<file path="src/rtl/ib_issue_ctrl.sv">
// Issue controller between the dual-FIFO instruction buffer and decode/issue.
// Holds one popped instruction pair and issues it as a pair or as two singles.
module ib_issue_ctrl #(
    parameter int DW         = 104,
    parameter bit DUAL_ISSUE = 1'b1
) (
    input  logic          clk,
    input  logic          rst,
    input  logic          flush,
    input  logic [DW-1:0] ib_data1,
    input  logic [DW-1:0] ib_data2,
    input  logic [1:0]    ib_valid,
    output logic          get_data_req,
    input  logic          issue_ready,
    output logic [1:0]    issue_valid,
    output logic [DW-1:0] issue_data1,
    output logic [DW-1:0] issue_data2,
    output logic [31:0]   cnt_dual,
    output logic [31:0]   cnt_single,
    output logic [1:0]    dbg_state
);

    typedef enum logic [1:0] {
        S_EMPTY  = 2'd0,
        S_PAIR   = 2'd1,
        S_SECOND = 2'd2
    } state_t;

    // Handshake: an issue transfers in a cycle where issue_valid != 00 and
    // issue_ready = 1; a pop transfers when get_data_req = 1 and ib_valid[0] = 1.

    state_t          state_q, state_d;
    logic [DW-1:0]   h1_q, h1_d;
    logic [DW-1:0]   h2_q, h2_d;
    logic [31:0]     cnt_dual_q, cnt_dual_d;
    logic [31:0]     cnt_single_q, cnt_single_d;

    logic [4:0]      h1_rd, h2_rd, h2_rj, h2_rk;
    logic            raw_dep;
    logic            hazard;
    logic [1:0]      valid_raw;
    logic            fire;
    logic            load;

    // Register fields sit in inst[14:0], i.e. entry bits [22:8].
    assign h1_rd = h1_q[12:8];
    assign h2_rd = h2_q[12:8];
    assign h2_rj = h2_q[17:13];
    assign h2_rk = h2_q[22:18];

    assign raw_dep = (h1_rd != 5'd0) &&
                     ((h2_rj == h1_rd) || (h2_rk == h1_rd) || (h2_rd == h1_rd));
    assign hazard  = !DUAL_ISSUE || h1_q[7] || h2_q[7] || raw_dep;

    always_comb begin
        valid_raw = 2'b00;
        case (state_q)
            S_PAIR:   valid_raw = hazard ? 2'b01 : 2'b11;
            S_SECOND: valid_raw = 2'b01;
            default:  valid_raw = 2'b00;
        endcase
    end

    assign issue_valid  = flush ? 2'b00 : valid_raw;
    assign fire         = issue_ready && (issue_valid != 2'b00);
    assign get_data_req = !flush && ((state_q == S_EMPTY) ||
                                     (fire && (state_q == S_SECOND)) ||
                                     (fire && (state_q == S_PAIR) && !hazard));
    assign load         = get_data_req && ib_valid[0];

    assign issue_data1 = (state_q == S_SECOND) ? h2_q : h1_q;
    assign issue_data2 = h2_q;
    assign cnt_dual    = cnt_dual_q;
    assign cnt_single  = cnt_single_q;
    assign dbg_state   = state_q;

    always_comb begin
        state_d      = state_q;
        h1_d         = h1_q;
        h2_d         = h2_q;
        cnt_dual_d   = cnt_dual_q;
        cnt_single_d = cnt_single_q;

        if (fire && (issue_valid == 2'b11)) cnt_dual_d   = cnt_dual_q + 32'd1;
        if (fire && (issue_valid == 2'b01)) cnt_single_d = cnt_single_q + 32'd1;

        if (flush) begin
            state_d = S_EMPTY;
        end else if (load) begin
            state_d = S_PAIR;
            h1_d    = ib_data1;
            h2_d    = ib_data2;
        end else if (fire) begin
            // A hazarded pair leaves h2 outstanding; any other fire drains.
            if (state_q == S_PAIR && hazard) state_d = S_SECOND;
            else                             state_d = S_EMPTY;
        end
    end

    always_ff @(posedge clk or negedge rst) begin
        if (!rst) begin
            state_q      <= S_EMPTY;
            h1_q         <= '0;
            h2_q         <= '0;
            cnt_dual_q   <= '0;
            cnt_single_q <= '0;
        end else begin
            state_q      <= state_d;
            h1_q         <= h1_d;
            h2_q         <= h2_d;
            cnt_dual_q   <= cnt_dual_d;
            cnt_single_q <= cnt_single_d;
        end
    end

endmodule
</file>
<file path="config.mk">
export PLATFORM = ihp-sg13g2
export DESIGN_NAME = ib_issue_ctrl
export DESIGN_NICKNAME = d
export VERILOG_FILES = /design/src/rtl/ib_issue_ctrl.sv
export SDC_FILE = /design/constraint.sdc
export NUM_CORES = 1
export LEC_CHECK = 0
export BUFFER_PORTS_ARGS = -buffer_cell sg13g2_buf_2
export CORE_MARGIN = 22
export CORE_UTILIZATION = 50
export CTS_CLUSTER_DIAMETER = 120
export CTS_CLUSTER_SIZE = 7
export DETAILED_ROUTE_END_ITERATION = 16
export PLACE_DENSITY = 0.77
export SYNTH_ARGS = -nofsm -noshare
export SYNTH_HDL_FRONTEND = slang
export SYNTH_SLANG_ARGS = --single-unit
</file>
<file path="constraint.sdc">
create_clock -name clk -period 1.7 [get_ports clk]
set_clock_uncertainty 0.2 [all_clocks]
set_input_delay 0.085 -clock clk [delete_from_list [all_inputs] [get_ports clk]]
set_output_delay 0.085 -clock clk [all_outputs]
set_load 0.005 [all_outputs]
</file>
==> impl_metrics.py, run 1 <==
metrics = {
    "placed_design": {
        "gp_congestion": 0.608,
        "io_buffers": 489,
        "dp_hpwl_um": 47200,
        "dp.cells": 1508,
    },
    "timing": {
        "tightest_slew_ps": 246,
        "rsz0062_at_grt": "yes",
        "drv_fanout": 0,
        "drv_slew": 0,
        "setup_slack_ps": -127,
        "fin_crit_ps": 1830,
        "final.setup.tns_ps": -11120,
        "finalSetupViolCount": 165,
        "hold_viol_final": 0,
        "fmax_ghz": 0.547,
        "fin_crit_sh_pct": 107,
        "holdWs_ps": 78.2,
        "relSlewSlack_pct": 90.2,
    },
    "synthesis": {
        "netlist.top_cell.by_area": "dfrbpq_1",
        "synth_top_area_share_pct": 58.8,
        "ys_ff_latch": 274,
        "syn-num-nets": 1125,
        "yosysWarnings": 1,
        "synth.area.top_cells": "dfrbpq_1 59%, mux2_1 25%, xor2_1 2.5%",
        "synth_seq_area_share_pct": 58.8,
        "ys_types": 33,
        "postSynthAreaPerCell_sq_um": 25.1,
        "postSynthCellCount": 911,
        "syn-cell-area_sq_um": 22800,
    },
    "clock_network": {
        "cts_tree": "built",
        "htree_levels": 3,
        "path_clk_slew_ps": 20,
        "clk_path_buf_depth": 3,
        "root_buffer": "buf_8",
        "clock-sinks": 274,
        "insertion_delay_ps": 300,
        "numCtsBuffers": 49,
    },
    "global_routing": {
        "overflow": 0,
        "antenna_found_initial": 0,
        "grt_pass1_wl_um": 97700,
        "grt_util_all_layers_pct": 13.2,
        "grt_pass1_vias": 11500,
        "grt_start_max_net_pins": 9,
    },
    "route": {
        "ant_nets": 0,
        "routedWlPerCell_um": 40.7,
        "drt_iter0_drc": 733,
        "totalWireLength_um": 73800,
        "route.detailed.drc": 0,
        "firstDrtPassIters": 5,
        "vias": 11300,
        "route.detailed.vias_per_inst": 6.26,
    },
    "floorplanning": {
        "initial_core_util_pct": 50.5,
        "die_h_um": 258,
        "nWellTaps": 0,
        "rows": 56,
        "dieArea_sq_um": 66400,
        "io_pins": 491,
        "core_sq_um": 45200,
        "die_w_um": 258,
    },
    "setup_path": {
        "start_kind": "input pin",
        "crit_type": "in2reg",
        "worstPathMaxFanout": 8,
        "end_kind": "register",
        "crit_required_ps": 1680,
        "cp.arrival_ps": 1810,
    },
    "layout": {
        "area_growth_pct": 54.2,
        "nets": 2026,
        "nFillCells": 1416,
        "drive_gt1_share_pct": 37.3,
        "finalNonFillerCells": 1812,
        "n_antenna_cell": 0,
    },
    "flow_run": {
        "cap_violations": 0,
    },
    "power_and_ir_drop": {
        "p_per_area_nw_per_um2": 608,
        "leakagePower_uw": 1.07,
        "power.total_uw": 21400,
        "vdd_drop_max_mv": 17.0,
    },
    "status": {
        "status": "finished with violations",
        "violations": "negative setup slack",
    },
    "worst_hold_path": {
        "hold_class": "reg2reg",
    },
}
## worst max-delay path, cell delays in order
cell           delay [ps]
dlygate4sd3_1         360
buf_2                 110
nor2b_1               210
nand2_1               100
a21oi_1               120
a21oi_2               110
a21oi_2               140
buf_8                 120
buf_8                  80
buf_8                 100
buf_8                  90
mux2_1                180
## stage by stage
step / setup slack, ps / cell area, sq um / utilization (%)
3_3_place_gp: -158 / 28300 / 62.5
3_5_place_dp: -329 / 28300 / 62.5
4_1_cts: -18.9 / 34200 / 75.6
6_report: -127 / 35200 / 77.9
2_1_floorplan: 118 / 22800 / -
5_1_grt: -186 / 35200 / 77.9
## final timing paths
| check | cells past startpoint | start | slack (ps) | end |
|---|---|---|---|---|
| max reg2reg | 11 | h1_q[9]$_DFFE_PN0P_ | -130 | issue_data2[82]$_DFFE_PN0P_ |
| min reg2reg | 1 | cnt_single[31]$_DFFE_PN0P_ | 80 | cnt_single[31]$_DFFE_PN0P_ |
| max in group asynchronous | 5 | rst | 480 | issue_data2[96]$_DFFE_PN0P_ |
| max | 12 | issue_ready | -130 | issue_data2[82]$_DFFE_PN0P_ |
| min in group asynchronous | 2 | rst | 220 | cnt_dual[10]$_DFFE_PN0P_ |
| min | 1 | cnt_single[31]$_DFFE_PN0P_ | 80 | cnt_single[31]$_DFFE_PN0P_ |
## cell families after synthesis
group | count (synthesis) | share of synthesized area (%)
AOI/OAI and AO/OA | 22 | 1.03
xor gates and xnor gates | 79 | 5.02
buffers and inverters | 77 | 3.83
DFF | 274 | 58.8
muxes | 312 | 24.8
and+or+nand+nor | 147 | 6.55
## flip-flops by register name, indices dropped and copies added, names as in the netlist
register     cells
h1_q           104
issue_data2    104
cnt_dual        32
cnt_single      32
dbg_state        2
## synth_stat cells (all sizes together)
cell      n
and2      8
and3      4
nand4    24
inv      17
nand2b    5
nor4     15
buf      60
a21oi    17
nor2     13
nor3     17
o21ai     1
a21o      2
or2       4
xnor2    39
a221oi    1
and4      6
nand3    25
a22oi     1
dfrbpq  274
xor2     40
nand2    21
or4       2
nor2b     3
mux2    312
## placed cells by master, fill, tap and decap left out, types with 4 or more instances in the layout
cell type and count:
nand2_1 18, nor3_1 13, dfrbpq_1 264, xor2_1 40, dlygate4sd3_1 212, buf_4 11
inv_1 17, buf_8 40, nor4_1 4, buf_16 65, a21oi_1 10, nor4_2 11
nand3_1 25, buf_2 518, and2_1 8, and4_1 6, nand4_1 24, xnor2_1 39
mux2_1 312, a21oi_2 7, dfrbpq_2 10, buf_1 114, nor3_2 4, and3_1 4
nor2_1 11
## metal layers
layer   GRT usage, %  vias up  share of wire, %  wire length, um
Metal1             -     5260                 -                -
Metal2          35.1     5648                56            41000
Metal3          19.1      438                40            29800
Metal4         0.591        0               4.0             2990
Metal5        0.0262        -                 0                0
## where the power goes
part	internal (uW)	switching, uW
Clock	3880	1990
Sequential	10300	707
Combinational	2700	1850
## repair_timing
item | 4_1_cts | 5_1_grt
endpoints found under the setup margin | 274 | 313
hold buffers | 211 | 1
pin swaps | 7 | 25
gates resized for setup | 39 | 83
setup buffers | 23 | 25
hold endpoints to repair | 215 | 1
## layout make-up
cell class,instances,area (sq um),area share [%]
clock inverters,1,5.44,0.0155
clock buffers,50,2070,5.88
inverters,17,94.3,0.268
flip-flops and latches,274,13400,38.2
repair buffers,910,11000,31.1
multi-input cells,560,8640,24.5
Note: power is estimated with default switching activity, not from simulation.
==> run 2: changes to the inputs <==
--- a/config.mk
+++ b/config.mk
@@ -12,6 +12,7 @@
 export CTS_CLUSTER_SIZE = 7
 export DETAILED_ROUTE_END_ITERATION = 16
 export PLACE_DENSITY = 0.77
+export SETUP_SLACK_MARGIN = 0.5
 export SYNTH_ARGS = -nofsm -noshare
 export SYNTH_HDL_FRONTEND = slang
 export SYNTH_SLANG_ARGS = --single-unit
==> run 2 against run 1 <==
The run still ends with negative setup slack unresolved. Final cell count increased by 3.8%. Final area grew 6.4%. First-iteration DRC count up 47%. Setup slack improved by 94 ps. Die area did not move. Register-to-register slack better by 90 ps. Combinational power up 13%. Wire length increased by 12%. Sequential share of layout area fell by 2.2 points. Maximum frequency rose by 5.4%. Via count grew 7.9%. Utilization grew 5.0 points. Critical path type is now reg2reg. Highest routed layer is now Metal5.
==> impl_metrics.py, run 2 (synthesis results as in run 1) <==
metrics = {
    "status": {
        "status": "finished with violations",
        "violations": "negative setup slack",
    },
    "layout": {
        "drive_gt1_share_pct": 41.1,
        "area_growth_pct": 64.2,
        "n_antenna_cell": 0,
        "mostFrequentLayoutCell": "buf_2",
        "nets": 2086,
        "mostFrequentLayoutCells": "526 x buf_2, 311 x mux2_1, 251 x dfrbpq_1, 214 x dlygate4sd3_1, 128 x buf_1",
        "fin_util_pct": 82.9,
    },
    "power_and_ir_drop": {
        "leakagePower_uw": 0.978,
        "p_per_area_nw_per_um2": 595,
        "power.total_uw": 22300,
        "vdd_drop_max_mv": 11.6,
    },
    "route": {
        "totalWireLength_um": 82400,
        "vias": 12200,
        "route.detailed.drc": 0,
        "drt_iter0_drc": 1077,
        "routedWlPerCell_um": 43.8,
        "route.detailed.vias_per_inst": 6.51,
        "firstDrtPassIters": 5,
        "ant_nets": 0,
    },
    "floorplanning": {
        "dieArea_sq_um": 66400,
        "die_w_um": 258,
        "initial_core_util_pct": 50.5,
        "core_sq_um": 45200,
        "rows": 56,
        "die_h_um": 258,
        "io_pins": 491,
        "nWellTaps": 0,
    },
    "setup_path": {
        "cpMostUsedCell": "buf_2",
        "crit_chain": "xor2_1 -> nor3_1 -> a22oi_1 -> buf_2 -> buf_2 -> a21oi_2 -> buf_8 -> buf_1 -> buf_2 -> nand3_1 -> xnor2_1",
        "crit_required_ps": 1680,
        "cp.arrival_ps": 1710,
        "end_kind": "register",
        "reg2reg_to": "cnt_single[9]$_DFFE_PN0P_",
        "reg2reg_depth": 11,
        "crit_slowest_cell": "dfrbpq_2",
        "crit_type": "reg2reg",
        "rrSetupSlack_ps": -30,
        "start_kind": "register",
        "reg2reg_from": "h1_q[10]$_DFFE_PN0P_",
        "worstPathMaxFanout": 5,
        "cpPeakStageDelay_ps": 210,
    },
    "global_routing": {
        "grt_start_max_net_pins": 9,
        "grt_util_all_layers_pct": 14.8,
        "grt_pass1_vias": 12200,
        "overflow": 0,
        "antenna_found_initial": 0,
        "grt_pass1_wl_um": 108000,
    },
    "clock_network": {
        "cts_tree": "built",
        "insertion_delay_ps": 300,
        "path_clk_slew_ps": 30,
        "clock-sinks": 274,
        "numCtsBuffers": 49,
        "clk_path_buf_depth": 3,
        "htree_levels": 3,
        "root_buffer": "buf_8",
    },
    "timing": {
        "fmax_ghz": 0.577,
        "tightest_slew_ps": 269,
        "fin_crit_ps": 1730,
        "fin_crit_sh_pct": 102,
        "setup_slack_ps": -32.9,
        "drv_slew": 0,
        "finalSetupViolCount": 9,
        "rsz0062_at_grt": "yes",
        "drv_fanout": 0,
        "hold_viol_final": 0,
        "relSlewSlack_pct": 89.3,
    },
    "placed_design": {
        "gp_congestion": 0.657,
        "io_buffers": 489,
        "dp_hpwl_um": 47600,
    },
    "worst_hold_path": {
        "min-delay-start": "issue_ready",
        "min_to": "cnt_dual[0]$_DFFE_PN0P_",
        "min_path_cells": 5,
        "hold_class": "in2reg",
    },
    "flow_run": {
        "cap_violations": 0,
    },
}
==> run 2: cell types whose count changed in the layout (fill, tap and decap cells not counted), moves of 5 or more <==
cell,previous run,this run
a21oi_1,10,4
a21oi_2,7,13
buf_1,114,128
buf_16,65,100
buf_2,518,526
buf_4,11,6
buf_8,40,54
dfrbpq_1,264,251
dfrbpq_2,10,23
nor2_1,11,6
nor2_2,2,7
nor3_1,13,2
nor3_2,4,15
==> run 2: where the power goes <==
part / switching (uW) / internal (uW)
Clock: 2140 / 3940
Combinational: 2060 / 3070
Sequential: 789 / 10300
==> run 2: worst max path at each step <==
stage                               startpoint                     endpoint  slack (ps)  depth (start not counted)
after floorplan           h1_q[10]$_DFFE_PN0P_   issue_data2[7]$_DFFE_PN0P_         150                         11
after global placement     h1_q[8]$_DFFE_PN0P_     cnt_dual[29]$_DFFE_PN0P_          20                          8
after detailed placement   h1_q[8]$_DFFE_PN0P_  issue_data2[69]$_DFFE_PN0P_         -10                          9
after CTS                 h1_q[10]$_DFFE_PN0P_  issue_data2[58]$_DFFE_PN0P_          30                         10
after global routing      h1_q[10]$_DFFE_PN0P_  issue_data2[26]$_DFFE_PN0P_        -100                         10
final                     h1_q[10]$_DFFE_PN0P_    cnt_single[9]$_DFFE_PN0P_         -30                         11
==> run 2: metrics by stage <==
stage | setup TNS, ps | cells | instance area (sq um) | setup WS, ps | hold WS, ps
2_1_floorplan | 0 | 911 | 23300 | 148 | -28.2
3_3_place_gp | 0 | 1506 | 28500 | 17.2 | 58.6
3_5_place_dp | -76.1 | 1507 | 28500 | -14.3 | 61.2
4_1_cts | 0 | 1852 | 36700 | 31.5 | -17.5
5_1_grt | -9600 | 1880 | 37500 | -101 | 13.9
6_report | -77.0 | 1880 | 37500 | -32.9 | 15.5
==> run 2: critical path: cells and delay by family, from the launching register on <==
family | cells | cell delay [ps]
AO/OA/AOI/OAI | 2 | 210
XOR/XNOR | 2 | 250
buffers and inverters | 5 | 490
flip-flops | 1 | 210
AND/OR/NAND/NOR | 2 | 240
==> run 2: area by class of cell <==
cell class / count / area (sq um)
clock inverter: 1 / 5.44
multi-input combinational: 560 / 8830
fill: 1252 / 7730
timing repair buffer: 970 / 13000
sequential: 274 / 13500
inverter: 17 / 94.3
clock buffer: 58 / 2130
==> run 2: repair_timing <==
item,4_1_cts,5_1_grt
endpoints found under the setup margin,380,458
hold buffers,214,0
pin swaps,41,25
hold endpoints to repair,216,0
setup buffers,72,28
resized for setup,187,67
cloned,0,0
==> run 2: per-layer routing <==
layer	vias up	track usage (%)	routed length [um]
Metal2	6155	38.6	43300
Metal4	18	1.32	5950
Metal5	-	0	120
Metal1	5400	-	-
Metal3	666	21.4	33000
==> run 3: changes to the inputs <==
--- a/config.mk
+++ b/config.mk
@@ -5,13 +5,14 @@
 export SDC_FILE = /design/constraint.sdc
 export NUM_CORES = 1
 export LEC_CHECK = 0
-export BUFFER_PORTS_ARGS = -buffer_cell sg13g2_buf_2
 export CORE_MARGIN = 22
 export CORE_UTILIZATION = 50
 export CTS_CLUSTER_DIAMETER = 120
 export CTS_CLUSTER_SIZE = 7
 export DETAILED_ROUTE_END_ITERATION = 16
-export PLACE_DENSITY = 0.77
+export DONT_BUFFER_PORTS = 1
+export GPL_TIMING_DRIVEN = 0
+export PLACE_DENSITY = 0.64
 export SETUP_SLACK_MARGIN = 0.5
 export SYNTH_ARGS = -nofsm -noshare
 export SYNTH_HDL_FRONTEND = slang
==> run 3 against run 2 <==
The run ends with negative hold slack, max-fanout violations, negative setup slack unresolved. Non-clock buffer count down 535. Sequential share of layout area is 3.4 points higher. Clock power decreased by 2%. Final area decreased by 8.7%. Via count fell by 25%. Clock-buffer cell count increased by 3. Hold slack lost 270 ps. Maximum frequency is 8.1% lower. Final cell count fell by 28%. Setup slack got worse by 150 ps.
==> impl_metrics.py, run 3 (synthesis results as in run 1) <==
metrics = {
    "floorplanning": {
        "dieArea_sq_um": 66400,
        "die_w_um": 258,
        "die_h_um": 258,
        "io_pins": 491,
        "rows": 56,
        "core_sq_um": 45200,
        "initial_core_util_pct": 50.5,
        "nWellTaps": 0,
    },
    "placed_design": {
        "gp_congestion": 0.656,
        "io_buffers": 0,
        "dp_slack_ps": -1310,
        "dp_hpwl_um": 44100,
        "dpl_cell_area_sq_um": 23600,
    },
    "setup_path": {
        "start_kind": "register",
        "reg2reg_to": "issue_data2[72]$_DFFE_PN0P_",
        "reg2reg_depth": 14,
        "crit_chain": "buf_8 -> nor4_2 -> and2_1 -> buf_2 -> and3_1 -> a21oi_2 -> a21oi_2 -> buf_8 -> buf_16 -> buf_2 -> buf_16 -> buf_16 -> buf_8 -> mux2_1",
        "cpPeakStageDelay_ps": 180,
        "cp.arrival_ps": 1850,
        "rrSetupSlack_ps": -190,
        "crit_required_ps": 1670,
        "crit_slowest_cell": "dfrbpq_1",
        "end_kind": "register",
        "reg2reg_from": "h1_q[8]$_DFFE_PN0P_",
        "worstPathMaxFanout": 8,
        "crit_type": "reg2reg",
    },
    "timing": {
        "drv_slew": 0,
        "fmax_ghz": 0.530,
        "finalSetupViolCount": 326,
        "setup_slack_ps": -186,
        "drv_fanout": 1,
        "fin_crit_ps": 1890,
        "tightest_slew_ps": 663,
        "hold_viol_final": 207,
        "relSlewSlack_pct": 73.6,
        "fin_crit_sh_pct": 111,
        "rsz0062_at_grt": "yes",
        "holdWs_ps": -257,
    },
    "clock_network": {
        "htree_levels": 3,
        "clk_path_buf_depth": 3,
        "clock-sinks": 274,
        "insertion_delay_ps": 310,
        "root_buffer": "buf_8",
        "cts_tree": "built",
        "path_clk_slew_ps": 30,
        "numCtsBuffers": 49,
    },
    "power_and_ir_drop": {
        "power.total_uw": 21200,
        "swShare_pct": 20.0,
        "seq_power_share_pct": 52.7,
        "vdd_drop_max_mv": 16.5,
        "p_int_uw": 17000,
        "pwr-share-clk_pct": 28.1,
        "p_per_area_nw_per_um2": 619,
        "power.switching_uw": 4230,
        "p_comb_share_pct": 19.2,
        "leakagePower_uw": 1.15,
    },
    "layout": {
        "mostFrequentLayoutCell": "mux2_1",
        "final_area_sq_um": 34200,
        "fin_util_pct": 75.7,
        "area_growth_pct": 49.8,
        "n_antenna_cell": 0,
        "mostFrequentLayoutCells": "288 x mux2_1, 258 x dfrbpq_1, 211 x dlygate4sd3_1, 131 x buf_16, 74 x buf_8",
        "nFillCells": 1481,
        "nets": 1551,
        "drive_gt1_share_pct": 24.4,
    },
    "global_routing": {
        "overflow": 0,
        "grt_pass1_vias": 9731,
        "grt_start_max_net_pins": 275,
        "grt_pass1_wl_um": 90300,
        "grt_util_all_layers_pct": 12.4,
        "antenna_found_initial": 0,
    },
    "status": {
        "status": "finished with violations",
        "violations": "negative hold slack, max-fanout violations, negative setup slack",
    },
    "route": {
        "route.detailed.vias_per_inst": 6.79,
        "routedWlPerCell_um": 48.2,
        "vias": 9153,
        "firstDrtPassIters": 4,
        "ant_nets": 0,
        "drt_iter0_drc": 543,
        "route.detailed.drc": 0,
        "totalWireLength_um": 65000,
    },
    "worst_hold_path": {
        "min_path_cells": 1,
        "min-delay-start": "ib_data1[93]",
        "min_to": "h1_q[93]$_DFFE_PN0P_",
        "hold_class": "in2reg",
    },
    "flow_run": {
        "cap_violations": 0,
    },
}
-- run 3: changes by cell type in the layout (fill, tap and decap cells not counted), moves of 7 or more --
cell and change:
buf_2 -510, buf_1 -68, buf_16 +31, mux2_1 -23
mux2_2 +23, buf_8 +20, dfrbpq_1 +7, dfrbpq_2 -7
-- run 3: worst max-delay path: cells and delay by family (launching register included) --
family / cells / cell delay, ps
muxes: 1 / 180
and+or+nand+nor: 3 / 420
AOI/OAI and AO/OA: 2 / 130
buffers and inverters: 8 / 630
DFF: 1 / 180
-- run 3: area by class of cell --
| cell class | instances | area, sq um | area share (%) |
|---|---|---|---|
| plain buffers | 60 | 1890 | 5.52 |
| multi-input cells | 560 | 8890 | 26.0 |
| repair buffers | 375 | 7730 | 22.6 |
| clock inverters | 1 | 5.44 | 0.0159 |
| clock buffers | 61 | 2150 | 6.29 |
| flip-flops and latches | 274 | 13500 | 39.3 |
| inverters | 17 | 92.5 | 0.270 |
-- run 3: power by group through the flow --
stage / clock (uW) / sequential [uW] / combinational (uW)
2_1_floorplan: 0 / 10800 / 1860
4_1_cts: 5940 / 11100 / 3720
5_1_grt: 6200 / 11300 / 4280
3_3_place_gp: 0 / 11100 / 2290
6_report: 5940 / 11200 / 4070
3_5_place_dp: 0 / 11100 / 2390
-- run 3: metrics by stage --
step,setup TNS [ps],cells
5_1_grt,-68290,1348
2_1_floorplan,0,911
4_1_cts,-34490,1310
3_3_place_gp,-17090,911
3_5_place_dp,-191730,948
6_report,-34410,1348
-- run 3: routing by layer --
layer / GRT usage, % / part of all wire (%) / wire length [um]
Metal3: 18.7 / 43 / 27800
Metal5: 0 / 0 / 0
Metal4: 0.624 / 2.7 / 1770
Metal2: 31.7 / 55 / 35500
-- run 3: worst max-delay path by stage --
| stage | from | endpoint |
|---|---|---|
| floorplan | h1_q[10]$_DFFE_PN0P_ | issue_data2[7]$_DFFE_PN0P_ |
| global route | h1_q[8]$_DFFE_PN0P_ | issue_data2[72]$_DFFE_PN0P_ |
| CTS | h1_q[8]$_DFFE_PN0P_ | h1_q[93]$_DFFE_PN0P_ |
| detailed placement | issue_data2[8]$_DFFE_PN0P_ | issue_data2[6]$_DFFE_PN0P_ |
| finish | h1_q[8]$_DFFE_PN0P_ | issue_data2[72]$_DFFE_PN0P_ |
| global placement | issue_data2[8]$_DFFE_PN0P_ | h1_q[97]$_DFFE_PN0P_ |
-- run 3: repair_timing --
action	CTS	global route
setup buffers	90	37
gates resized for setup	312	72
endpoints found under the setup margin	381	381
pin swaps	41	23
hold buffers	210	1
hold endpoints to repair	311	26
